File: config.mk
export PLATFORM = asap7
export DESIGN_NAME = plic_lite
export DESIGN_NICKNAME = d
export VERILOG_FILES = /design/src/rtl/plic_lite.sv
export SDC_FILE = /design/constraint.sdc
export NUM_CORES = 1
export LEC_CHECK = 0
export BUFFER_PORTS_ARGS = -buffer_cell BUFx2_ASAP7_75t_R
export CAP_MARGIN = 20
export CORE_MARGIN = 1.5
export CORE_UTILIZATION = 50
export CORNER = BC
export CTS_BUF_LIST = BUFx2_ASAP7_75t_R
export DETAILED_ROUTE_END_ITERATION = 7
export GPL_TIMING_DRIVEN = 0
export PLACE_DENSITY = 0.71
export RECOVER_POWER = 50
export REMOVE_ABC_BUFFERS = 1
export SETUP_SLACK_MARGIN = 40.0
export SYNTH_ARGS = -nofsm -noshare
export SYNTH_HDL_FRONTEND = slang
export SYNTH_SLANG_ARGS = --single-unit
File: constraint.sdc
# times in ps, capacitances in fF
create_clock -name clk -period 975 [get_ports clk]
set_clock_uncertainty 20 [all_clocks]
set_input_delay 195 -clock clk [delete_from_list [all_inputs] [get_ports clk]]
set_output_delay 195 -clock clk [all_outputs]
set_load 0.5 [all_outputs]
File: src/rtl/plic_lite.sv
// rtl/plic_lite.sv - single-context platform-level interrupt controller with claim/complete bus slave
module plic_lite #(
    parameter int NSRC   = 8,
    parameter int PRIO_W = 3
) (
    input  logic            clk,
    input  logic            rst,
    input  logic [NSRC-1:0] irq_src,
    input  logic            bus_valid,
    input  logic            bus_we,
    input  logic [11:0]     bus_addr,
    input  logic [31:0]     bus_wdata,
    output logic [31:0]     bus_rdata,
    output logic            bus_ready,
    output logic            irq_ext
);
    localparam logic [4:0] NSRC_ID = 5'(NSRC);

    typedef enum logic {S_IDLE, S_RESP} state_e;
    state_e state_q, state_d;

    // Per-source state is indexed by ID-1 so it lines up with irq_src.
    logic [PRIO_W-1:0] prio_q [NSRC];
    logic [PRIO_W-1:0] prio_d [NSRC];
    logic [NSRC-1:0]   enable_q, enable_d;
    logic [NSRC-1:0]   pending_q, pending_d;
    logic [NSRC-1:0]   inflight_q, inflight_d;
    logic [PRIO_W-1:0] threshold_q, threshold_d;
    logic [31:0]       rdata_q, rdata_d;
    logic              irq_q, irq_d;

    logic        accept;
    logic [9:0]  word;
    logic [4:0]  prio_idx;
    logic        is_prio, is_pend, is_en, is_thr, is_claim;
    logic [4:0]  win_id;
    logic [PRIO_W-1:0] win_prio;
    logic [31:0] rd_val;
    logic        unused_bits;

    assign accept      = bus_valid && (state_q == S_IDLE);
    assign word        = bus_addr[11:2];
    assign prio_idx    = word[4:0];
    assign is_prio     = (word[9:5] == 5'd0) && (prio_idx != 5'd0) && (prio_idx <= NSRC_ID);
    assign is_pend     = (word == 10'h020);
    assign is_en       = (word == 10'h040);
    assign is_thr      = (word == 10'h080);
    assign is_claim    = (word == 10'h081);
    assign unused_bits = ^{bus_addr[1:0], bus_wdata};

    // Strict compare against the running best gives ties to the lowest ID
    // and makes the threshold the bar every candidate must exceed.
    always_comb begin
        win_id   = 5'd0;
        win_prio = threshold_q;
        for (int i = 0; i < NSRC; i++) begin
            if (pending_q[i] && enable_q[i] && (prio_q[i] > win_prio)) begin
                win_id   = 5'(i + 1);
                win_prio = prio_q[i];
            end
        end
    end

    always_comb begin
        rd_val = '0;
        if (is_prio) begin
            for (int i = 0; i < NSRC; i++) begin
                if (prio_idx == 5'(i + 1)) rd_val[PRIO_W-1:0] = prio_q[i];
            end
        end else if (is_pend) begin
            rd_val[NSRC:0] = {pending_q, 1'b0};
        end else if (is_en) begin
            rd_val[NSRC:0] = {enable_q, 1'b0};
        end else if (is_thr) begin
            rd_val[PRIO_W-1:0] = threshold_q;
        end else if (is_claim) begin
            rd_val[4:0] = win_id;
        end
    end

    always_comb begin
        prio_d      = prio_q;
        enable_d    = enable_q;
        threshold_d = threshold_q;
        // Gateway: only idle sources (neither pending nor in flight) can trigger.
        pending_d   = pending_q | (irq_src & ~pending_q & ~inflight_q);
        inflight_d  = inflight_q;
        rdata_d     = '0;
        irq_d       = (win_id != 5'd0);
        if (accept) begin
            if (bus_we) begin
                for (int i = 0; i < NSRC; i++) begin
                    if (is_prio && (prio_idx == 5'(i + 1))) prio_d[i] = bus_wdata[PRIO_W-1:0];
                    if (is_claim && (bus_wdata[4:0] == 5'(i + 1))) inflight_d[i] = 1'b0;
                end
                if (is_en)  enable_d    = bus_wdata[NSRC:1];
                if (is_thr) threshold_d = bus_wdata[PRIO_W-1:0];
            end else begin
                rdata_d = rd_val;
                if (is_claim) begin
                    for (int i = 0; i < NSRC; i++) begin
                        if (win_id == 5'(i + 1)) begin
                            pending_d[i]  = 1'b0;
                            inflight_d[i] = 1'b1;
                        end
                    end
                end
            end
        end
    end

    always_ff @(posedge clk) begin
        if (rst) begin
            state_q <= S_IDLE;
        end else begin
            state_q <= state_d;
        end
    end

    always_comb begin
        state_d = state_q;
        case (state_q)
            S_IDLE:  if (bus_valid) state_d = S_RESP;
            S_RESP:  state_d = S_IDLE;
            default: state_d = S_IDLE;
        endcase
    end

    // Gating with rst drops the strobe of a transfer that reset is aborting.
    always_comb begin
        bus_ready = (state_q == S_RESP) && !rst;
        bus_rdata = rdata_q;
        irq_ext   = irq_q;
    end

    always_ff @(posedge clk) begin
        if (rst) begin
            prio_q      <= '{default: '0};
            enable_q    <= '0;
            pending_q   <= '0;
            inflight_q  <= '0;
            threshold_q <= '0;
            rdata_q     <= '0;
            irq_q       <= 1'b0;
        end else begin
            prio_q      <= prio_d;
            enable_q    <= enable_d;
            pending_q   <= pending_d;
            inflight_q  <= inflight_d;
            threshold_q <= threshold_d;
            rdata_q     <= rdata_d;
            irq_q       <= irq_d;
        end
    end
endmodule

==> impl_metrics.prom, run 1 <==
# TYPE chip_impl_metric gauge
chip_impl_metric{name="initial_core_utilization",unit="%"} 51.6
chip_impl_metric{name="cts_made_buffers",unit=""} 9
chip_impl_metric{name="sum_neg_setup_slack",unit="ps"} 0
chip_impl_metric{name="dr_wl_m4",unit="um"} 133
chip_impl_metric{name="post-layout-total-power",unit="uW"} 170
chip_impl_metric{name="fin_area",unit="um2"} 69.3
chip_impl_metric{name="route.vias.total",unit=""} 5087
chip_impl_metric{name="grt.total_usage",unit="%"} 8.53
chip_impl_info{name="r2r-end",value="pending_q[5]"} 1
chip_impl_info{name="synth_top_area_cell",value="DFFHQNx1_ASAP7_75t_R"} 1
chip_impl_metric{name="detail_route.wirelength",unit="mm"} 1.48
chip_impl_metric{name="antennaDiodeCount",unit=""} 0
chip_impl_info{name="critical_path.most_common_cell",value="OA21x2_ASAP7_75t_R"} 1
chip_impl_metric{name="cts.reportedPaths.clkPinSlew",unit="ps"} 28
chip_impl_metric{name="worst-endpoint-arrival",unit="ps"} 537
chip_impl_metric{name="dr.pass1.iters",unit=""} 4
chip_impl_info{name="synth_top_cells_by_area",value="DFFHQNx1_ASAP7_75t_R (28%), OA211x2_ASAP7_75t_R (8.1%), NAND2x1_ASAP7_75t_R (6.7%)"} 1
chip_impl_metric{name="cts_buffer_depth",unit=""} 2
chip_impl_metric{name="final_min_period_over_clock_period",unit="%"} 53.0
chip_impl_info{name="cts.root.buffer_cell",value="BUFx2_ASAP7_75t_R"} 1
chip_impl_metric{name="worst-endpoint-required",unit="ps"} 995
chip_impl_metric{name="place.port_buffers",unit=""} 41
chip_impl_metric{name="flip_flop_and_latch_count_after_synthesis",unit=""} 62
chip_impl_metric{name="via_count_of_the_first_global_routing_pass",unit=""} 4570
chip_impl_info{name="yosys_most_used_dff",value="DFFHQNx1_ASAP7_75t_R"} 1
chip_impl_metric{name="warning_count_from_the_yosys_run",unit=""} 1
chip_impl_metric{name="swShare",unit="%"} 30.1
chip_impl_metric{name="int_pwr",unit="uW"} 119
chip_impl_metric{name="max-cap-violations",unit=""} 0
chip_impl_metric{name="grt_max_degree",unit=""} 42
chip_impl_metric{name="htreeDepth",unit=""} 3
chip_impl_metric{name="floorplan.rows",unit=""} 41
chip_impl_metric{name="power-per-cell-area",unit="nW/um2"} 2450
chip_impl_metric{name="drc",unit=""} 0
chip_impl_metric{name="post-route-min-period",unit="ps"} 517
chip_impl_metric{name="standby_leakage_power",unit="nW"} 43.6
chip_impl_metric{name="first_iter_violations",unit=""} 119
chip_impl_metric{name="antenna_violating_nets_post_route",unit=""} 0
chip_impl_info{name="yosys-top-cells-count",value="INVx1_ASAP7_75t_R (68), DFFHQNx1_ASAP7_75t_R (62), NAND2x1_ASAP7_75t_R (50), OA211x2_ASAP7_75t_R (45), BUFx2_ASAP7_75t_R (42)"} 1
chip_impl_metric{name="count_of_cells_resized_by_post_cts_repair",unit=""} 0
chip_impl_metric{name="holdPathStages",unit=""} 1
chip_impl_metric{name="synth.distinct_cells",unit=""} 41
chip_impl_metric{name="worst-slew-pin-transition",unit="ps"} 169
chip_impl_metric{name="register_area_share_after_synthesis",unit="%"} 27.9
chip_impl_metric{name="pwr-share-seq",unit="%"} 57.3
chip_impl_info{name="path_class",value="register to register"} 1
chip_impl_info{name="setup.worst_path.end_class",value="register"} 1
chip_impl_metric{name="worst-path-max-fanout",unit=""} 14
chip_impl_info{name="outcome",value="finished clean"} 1
chip_impl_info{name="critical_path.startpoint_type",value="register"} 1
chip_impl_info{name="crit_family",value="compound AO/OA/AOI/OAI gates"} 1
chip_impl_metric{name="maxClockFrequency",unit="MHz"} 1940
chip_impl_metric{name="synth_cells",unit=""} 549
chip_impl_metric{name="die_h",unit="um"} 14.4
chip_impl_metric{name="clkPwrFrac",unit="%"} 34.3
chip_impl_metric{name="timing.slew.headroom",unit="%"} 47.1
chip_impl_metric{name="core",unit="um2"} 126
chip_impl_metric{name="grt_pass1_wl",unit="mm"} 2.30
chip_impl_metric{name="dpl.hpwl",unit="mm"} 1.14
chip_impl_metric{name="power.net_switching",unit="uW"} 51.1
chip_impl_metric{name="power.ir.vdd_worst",unit="uV"} 987
chip_impl_metric{name="postSynth.asyncResetShare",unit="%"} 0
chip_impl_metric{name="routed_wire_length_per_instance",unit="um"} 2.22
chip_impl_metric{name="floorplan.die_area",unit="um2"} 207
chip_impl_info{name="worstHoldStart",value="inflight_q[2]"} 1
chip_impl_metric{name="timing.critical_path.buf_inv",unit=""} 0
chip_impl_metric{name="final_hold_viol_count",unit=""} 0
chip_impl_metric{name="post_synth_instance_area",unit="um2"} 64.8
chip_impl_info{name="grt_setup_unrepaired",value="false"} 1
chip_impl_metric{name="routed_via_density",unit=""} 7.64
chip_impl_metric{name="finalSetupViolations",unit=""} 0
chip_impl_info{name="timing.hold.worst.class",value="register to register"} 1
chip_impl_metric{name="slew_viol_final",unit=""} 0
chip_impl_metric{name="globalplace.congestion",unit=""} 0.545
chip_impl_metric{name="synth_top_area_share",unit="%"} 27.9
chip_impl_metric{name="register_to_register_setup_slack",unit="ps"} 458
chip_impl_metric{name="gr-total-overflow",unit=""} 0
chip_impl_metric{name="placement.cell_area",unit="um2"} 67.8
chip_impl_info{name="timing.critical_path.slowest_stage_cell",value="DFFHQNx1_ASAP7_75t_R"} 1
chip_impl_info{name="tritoncts_clock_tree",value="built"} 1
chip_impl_metric{name="dr_wl_m3",unit="um"} 748
chip_impl_info{name="post-synth-top-count-cell",value="INVx1_ASAP7_75t_R"} 1
chip_impl_metric{name="insertion_delay_to_the_later_sink_of_the_worst_skew_pair",unit="ps"} 49
chip_impl_metric{name="floorplan_die_width",unit="um"} 14.4
chip_impl_metric{name="areaGrowthSynthToFinish",unit="%"} 6.88
chip_impl_metric{name="holdBufCountCts",unit=""} 0
chip_impl_metric{name="io_count",unit=""} 90
chip_impl_metric{name="wl_m2",unit="um"} 539
chip_impl_info{name="r2r_start",value="threshold_q[2]"} 1
chip_impl_metric{name="combPwrFrac",unit="%"} 8.3
chip_impl_metric{name="post-route-util",unit="%"} 55.2
chip_impl_info{name="timing.hold.worst_endpoint",value="inflight_q[2]"} 1
chip_impl_metric{name="nets",unit=""} 635
chip_impl_info{name="timing.critical_path.cells",value="OA31x2 > OA21x2 > AO221x1 > AND4x2 > OR3x1 > OA21x2 > OA21x2 > OR2x2 > AO32x1 > AO21x2 > AO221x1 > AO221x2 > AO21x1 > OA31x2 > NAND3x1 > OA211x2"} 1
chip_impl_metric{name="postCtsSetupRepairBufs",unit=""} 0
chip_impl_metric{name="critPathMaxStageDelay",unit="ps"} 59
chip_impl_metric{name="syn_area_per_cell",unit="um2"} 0.118
chip_impl_metric{name="post_route_cells_drive_above_1_share",unit="%"} 34.6
chip_impl_metric{name="r2r.worst_path.cells",unit=""} 16
chip_impl_metric{name="clock_sinks",unit=""} 62
-- per-layer routing --
metal / GRT usage (%) / part of all wire, %
M2: 18.7 / 36
M3: 17.8 / 51
M4: 1.94 / 9.0
M5: 2.92 / 4.0
M6: 0 / 0
M7: 0 / 0
-- layout by cell type (no fill, tap or decap), types with 3 or more instances in the layout --
cell | synthesis | routed
OR3x1_ASAP7_75t_R | 31 | 31
TIELOx1_ASAP7_75t_R | 1 | 23
AO22x1_ASAP7_75t_R | 4 | 4
INVx1_ASAP7_75t_R | 68 | 68
AO21x1_ASAP7_75t_R | 35 | 35
OAI22x1_ASAP7_75t_R | 8 | 8
OR2x2_ASAP7_75t_R | 22 | 22
AND2x2_ASAP7_75t_R | 23 | 23
OA33x2_ASAP7_75t_R | 4 | 4
AOI211x1_ASAP7_75t_R | 7 | 7
OR4x1_ASAP7_75t_R | 14 | 14
AOI21x1_ASAP7_75t_R | 8 | 8
AND3x1_ASAP7_75t_R | 14 | 14
AO221x1_ASAP7_75t_R | 5 | 5
OA22x2_ASAP7_75t_R | 8 | 8
MAJx2_ASAP7_75t_R | 6 | 6
NAND2x1_ASAP7_75t_R | 50 | 50
NOR3x1_ASAP7_75t_R | 5 | 5
NOR2x1_ASAP7_75t_R | 22 | 22
OR5x1_ASAP7_75t_R | 7 | 7
OA222x2_ASAP7_75t_R | 3 | 3
BUFx2_ASAP7_75t_R | 42 | 50
DFFHQNx1_ASAP7_75t_R | 62 | 62
AND5x1_ASAP7_75t_R | 3 | 3
OA211x2_ASAP7_75t_R | 45 | 45
AND4x1_ASAP7_75t_R | 4 | 4
OA21x2_ASAP7_75t_R | 18 | 18
OAI21x1_ASAP7_75t_R | 7 | 7
OA31x2_ASAP7_75t_R | 6 | 6
-- flip-flops by register name, summed over array words and instances (netlist names) --
register	flops
pending_q	8
bus_rdata	9
irq_ext	1
enable_q	8
prio_q	24
inflight_q	8
state_q	1
threshold_q	3
-- cell type report --
cell class	count	area, um2
fill	722	56.2
multi-input combinational	374	40.4
sequential	62	18.1
timing repair buffer	41	2.99
inverter	68	2.97
tap	82	2.39
tie	23	1.01
clock inverter	7	0.816
clock buffer	9	0.656
-- power groups by stage --
stage	Sequential (mW)	Clock, mW	Combinational [mW]
finish	0.0974	0.0583	0.0142
floorplan	0.101	0	0.00738
CTS	0.0973	0.0584	0.0139
global placement	0.101	0	0.0138
global route	0.0975	0.0616	0.0149
detailed placement	0.101	0	0.0139
-- through the flow --
step / hold slack, ps / setup WS (ps) / instances
final: 18.6 / 458 / 666
after global routing: 20.7 / 447 / 666
after CTS: 18.3 / 465 / 666
after detailed placement: 17.3 / 464 / 650
after global placement: 16.4 / 467 / 650
after floorplan: 15.8 / 497 / 527
-- worst max-delay path by stage --
stage | start | endpoint | cells past startpoint
floorplan | threshold_q[2] | pending_q[5] | 16
global placement | threshold_q[2] | pending_q[5] | 16
detailed placement | threshold_q[2] | pending_q[5] | 16
CTS | threshold_q[2] | pending_q[5] | 16
global route | threshold_q[2] | pending_q[5] | 16
finish | threshold_q[2] | pending_q[5] | 16
-- worst reg2reg max path: stages, from the launching register on --
cell	delay [ps]
DFFHQNx1_ASAP7_75t_R	59
OA31x2_ASAP7_75t_R	39
OA21x2_ASAP7_75t_R	23
AO221x1_ASAP7_75t_R	29
AND4x2_ASAP7_75t_R	19
OR3x1_ASAP7_75t_R	28
OA21x2_ASAP7_75t_R	24
OA21x2_ASAP7_75t_R	22
OR2x2_ASAP7_75t_R	20
AO32x1_ASAP7_75t_R	30
AO21x2_ASAP7_75t_R	25
AO221x1_ASAP7_75t_R	22
AO221x2_ASAP7_75t_R	31
AO21x1_ASAP7_75t_R	20
OA31x2_ASAP7_75t_R	39
NAND3x1_ASAP7_75t_R	33
OA211x2_ASAP7_75t_R	27
-- kinds of logic (layout without fill, tap and decap cells) --
| kind of cell | count (synthesis) | in the layout | share of synthesized area [%] |
|---|---|---|---|
| AO/OA/AOI/OAI | 166 | 166 | 31.6 |
| XOR/XNOR | 1 | 1 | 0.247 |
| adder cells (fa/ha/maj) | 6 | 6 | 1.21 |
| buffers and inverters | 112 | 125 | 9.76 |
| flip-flops | 62 | 62 | 27.9 |
| other | 1 | 23 | 0.0675 |
| AND/OR/NAND/NOR | 201 | 201 | 29.3 |
(Power assumes the default switching activity.)
==> inputs of run 2 (changes only) <==
--- a/config.mk
+++ b/config.mk
@@ -13,7 +13,7 @@
 export CTS_BUF_LIST = BUFx2_ASAP7_75t_R
 export DETAILED_ROUTE_END_ITERATION = 7
 export GPL_TIMING_DRIVEN = 0
-export PLACE_DENSITY = 0.71
+export PLACE_DENSITY = 0.74
 export RECOVER_POWER = 50
 export REMOVE_ABC_BUFFERS = 1
 export SETUP_SLACK_MARGIN = 40.0
==> constraint.sdc (replaced) <==
# times in ps, capacitances in fF
create_clock -name clk -period 450 [get_ports clk]
set_clock_uncertainty 20 [all_clocks]
set_input_delay 90 -clock clk [delete_from_list [all_inputs] [get_ports clk]]
set_output_delay 90 -clock clk [all_outputs]
set_load 0.5 [all_outputs]
==> impl_metrics.prom, run 2 (synthesis gave the netlist of run 1 again) <==
# TYPE chip_impl_metric gauge
chip_impl_info{name="outcome",value="finished, violations left"} 1
chip_impl_info{name="failing_checks",value="negative setup slack"} 1
chip_impl_metric{name="flip_flop_count_of_the_largest_register_all_copies_and_words_added",unit=""} 24
chip_impl_metric{name="areaGrowthSynthToFinish",unit="%"} 9.96
chip_impl_metric{name="die_h",unit="um"} 14.4
chip_impl_info{name="timing.hold.worst_endpoint",value="inflight_q[2]"} 1
chip_impl_metric{name="placed_cells",unit=""} 650
chip_impl_info{name="crit_family",value="compound AO/OA/AOI/OAI gates"} 1
chip_impl_metric{name="detail_route.wirelength",unit="mm"} 1.48
chip_impl_metric{name="hold_ws",unit="ps"} 18.8
chip_impl_info{name="most-common-layout-cells",value="INVx1_ASAP7_75t_R (68), DFFHQNx1_ASAP7_75t_R (56), BUFx2_ASAP7_75t_R (50)"} 1
chip_impl_info{name="path_class",value="register to register"} 1
chip_impl_metric{name="nets",unit=""} 655
chip_impl_metric{name="maxClockFrequency",unit="MHz"} 2120
chip_impl_metric{name="io_count",unit=""} 90
chip_impl_info{name="r2r-end",value="pending_q[4]"} 1
chip_impl_metric{name="globalplace.congestion",unit=""} 0.576
chip_impl_metric{name="routed_wire_length_per_instance",unit="um"} 2.16
chip_impl_info{name="critical_path.most_common_cell",value="OA21x2_ASAP7_75t_R"} 1
chip_impl_metric{name="post-route-min-period",unit="ps"} 473
chip_impl_metric{name="timing.critical_path.buf_inv",unit=""} 2
chip_impl_metric{name="final_cell_count_no_fill",unit=""} 686
chip_impl_metric{name="place.port_buffers",unit=""} 41
chip_impl_metric{name="floorplan_die_width",unit="um"} 14.4
chip_impl_metric{name="clock_sinks",unit=""} 62
chip_impl_metric{name="gr-total-overflow",unit=""} 0
chip_impl_info{name="cts.root.buffer_cell",value="BUFx2_ASAP7_75t_R"} 1
chip_impl_info{name="timing.critical_path.cells",value="OA31x2 > OA21x2 > AO221x1 > AND4x2 > OR3x1 > OA21x2 > OA21x2 > BUFx3 > OA31x2 > OA33x2 > OR2x2 > OA21x2 > AO221x2 > AO21x1 > OA31x2 > BUFx6f > NAND3x2 > OA211x2"} 1
chip_impl_info{name="worstHoldStart",value="inflight_q[2]"} 1
chip_impl_metric{name="cts_made_buffers",unit=""} 9
chip_impl_metric{name="antenna_violating_nets_post_route",unit=""} 0
chip_impl_metric{name="r2r.worst_path.cells",unit=""} 18
chip_impl_metric{name="dpl.hpwl",unit="mm"} 1.13
chip_impl_metric{name="grt.total_usage",unit="%"} 8.44
chip_impl_metric{name="final_hold_viol_count",unit=""} 0
chip_impl_metric{name="slew_viol_final",unit=""} 0
chip_impl_metric{name="fin_area",unit="um2"} 71.3
chip_impl_metric{name="cts_buffer_depth",unit=""} 2
chip_impl_metric{name="routed_via_density",unit=""} 7.59
chip_impl_metric{name="worst-endpoint-required",unit="ps"} 470
chip_impl_metric{name="timing.slew.headroom",unit="%"} 44.3
chip_impl_metric{name="holdPathStages",unit=""} 1
chip_impl_metric{name="worst-path-max-fanout",unit=""} 7
chip_impl_info{name="r2r_start",value="pending_q[0]"} 1
chip_impl_metric{name="power-per-cell-area",unit="nW/um2"} 5210
chip_impl_info{name="setup.worst_path.end_class",value="register"} 1
chip_impl_metric{name="drc",unit=""} 0
chip_impl_metric{name="htreeDepth",unit=""} 3
chip_impl_metric{name="via_count_of_the_first_global_routing_pass",unit=""} 4622
chip_impl_metric{name="post_route_cells_drive_above_1_share",unit="%"} 38.9
chip_impl_metric{name="cts.reportedPaths.clkPinSlew",unit="ps"} 29
chip_impl_metric{name="finalSetupViolations",unit=""} 20
chip_impl_metric{name="worst-endpoint-arrival",unit="ps"} 492
chip_impl_metric{name="dr.pass1.iters",unit=""} 3
chip_impl_metric{name="power.ir.vdd_worst",unit="uV"} 2400
chip_impl_metric{name="max-cap-violations",unit=""} 0
chip_impl_metric{name="register_to_register_setup_slack",unit="ps"} -23
chip_impl_metric{name="standby_leakage_power",unit="nW"} 47.4
chip_impl_info{name="timing.hold.worst.class",value="register to register"} 1
chip_impl_metric{name="grt_max_degree",unit=""} 42
chip_impl_metric{name="placement.cell_area",unit="um2"} 67.8
chip_impl_metric{name="worst-slew-pin-transition",unit="ps"} 178
chip_impl_metric{name="first_iter_violations",unit=""} 128
chip_impl_metric{name="insertion_delay_to_the_later_sink_of_the_worst_skew_pair",unit="ps"} 49
chip_impl_info{name="tritoncts_clock_tree",value="built"} 1
chip_impl_metric{name="antennaDiodeCount",unit=""} 0
chip_impl_info{name="max_flop_register",value="prio_q"} 1
chip_impl_metric{name="core",unit="um2"} 126
chip_impl_metric{name="final_critical_path_setup_slack",unit="ps"} -22.7
chip_impl_metric{name="critPathMaxStageDelay",unit="ps"} 53
chip_impl_metric{name="floorplan.rows",unit=""} 41
chip_impl_metric{name="final_min_period_over_clock_period",unit="%"} 105
chip_impl_metric{name="grt_pass1_wl",unit="mm"} 2.30
chip_impl_info{name="layout.cells.most_common",value="INVx1_ASAP7_75t_R"} 1
chip_impl_metric{name="floorplan.die_area",unit="um2"} 207
chip_impl_info{name="grt_setup_unrepaired",value="true"} 1
chip_impl_info{name="critical_path.startpoint_type",value="register"} 1
chip_impl_info{name="timing.critical_path.slowest_stage_cell",value="DFFHQNx2_ASAP7_75t_R"} 1
chip_impl_metric{name="route.vias.total",unit=""} 5206
chip_impl_metric{name="initial_core_utilization",unit="%"} 51.6
-- run 2: cell count changes in the layout (fill, tap and decap cells not counted), moves of 2 or more --
| cell | change |
|---|---|
| BUFx3_ASAP7_75t_R | +19 |
| AO22x1_ASAP7_75t_R | -2 |
| INVx5_ASAP7_75t_R | +2 |
| AO22x2_ASAP7_75t_R | +2 |
| DFFHQNx1_ASAP7_75t_R | -6 |
| DFFHQNx2_ASAP7_75t_R | +6 |
| NAND2x1_ASAP7_75t_R | -2 |
| NAND2x2_ASAP7_75t_R | +2 |
-- run 2: how the worst max path moves through the flow --
stage | startpoint | end | slack (ps) | depth (start not counted)
2_1_floorplan | threshold_q[2] | pending_q[5] | -28 | 16
3_3_place_gp | threshold_q[2] | pending_q[5] | -59 | 16
3_5_place_dp | threshold_q[2] | pending_q[5] | -66 | 16
4_1_cts | pending_q[0] | pending_q[4] | -21 | 18
5_1_grt | enable_q[0] | pending_q[1] | -31 | 18
6_report | pending_q[0] | pending_q[4] | -23 | 18
-- run 2: layout make-up --
| type | instances | area, um2 |
|---|---|---|
| well taps | 82 | 2.39 |
| tie cells | 23 | 1.01 |
| flip-flops and latches | 62 | 18.2 |
| fillers | 641 | 54.2 |
| clock inverters | 7 | 0.612 |
| repair buffers | 61 | 4.80 |
| clock buffers | 9 | 0.656 |
| multi-input cells | 374 | 40.7 |
| inverters | 68 | 2.97 |
-- run 2: power breakdown --
group          switching (mW)  leakage (nW)  total [mW]  internal, mW
sequential            0.00311          10.4       0.211         0.208
combinational          0.0185          36.1      0.0311        0.0126
clock                  0.0915         0.848       0.129        0.0374
-- run 2: worst register-to-register path, delay by kind of cell (launching register included) --
kind                   cells  stage delay [ps]
DFF                        1               53
and+or+nand+nor            4               81
buffers and inverters      2               32
AOI/OAI and AO/OA         12              278
-- run 2: through the flow --
stage | TNS (ps) | power, mW | util, % | worst slack [ps]
floorplan | -339 | 0.235 | - | -27.9
global placement | -888 | 0.249 | 54.0 | -59.4
detailed placement | -1033 | 0.249 | 54.0 | -66.0
CTS | -303 | 0.370 | 56.7 | -21.3
global route | -544 | 0.378 | 56.8 | -31.5
finish | -376 | 0.371 | 56.8 | -22.7
-- run 2: layer usage --
layer | routed length [um] | GRT usage [%]
M2 | 539 | 18.3
M3 | 737 | 17.7
M4 | 147 | 2.09
M5 | 59 | 2.88
M6 | 0 | 0
M7 | 0 | 0
-- run 2: timing repair --
| item | CTS | global route |
|---|---|---|
| endpoints found under the hold margin | 0 | 0 |
| pin swaps | 20 | 8 |
| endpoints found under the setup margin | 21 | 21 |
| gates cloned | 1 | 0 |
| hold buffers | 0 | 0 |
| resized for setup | 14 | 0 |
| setup buffers | 17 | 2 |
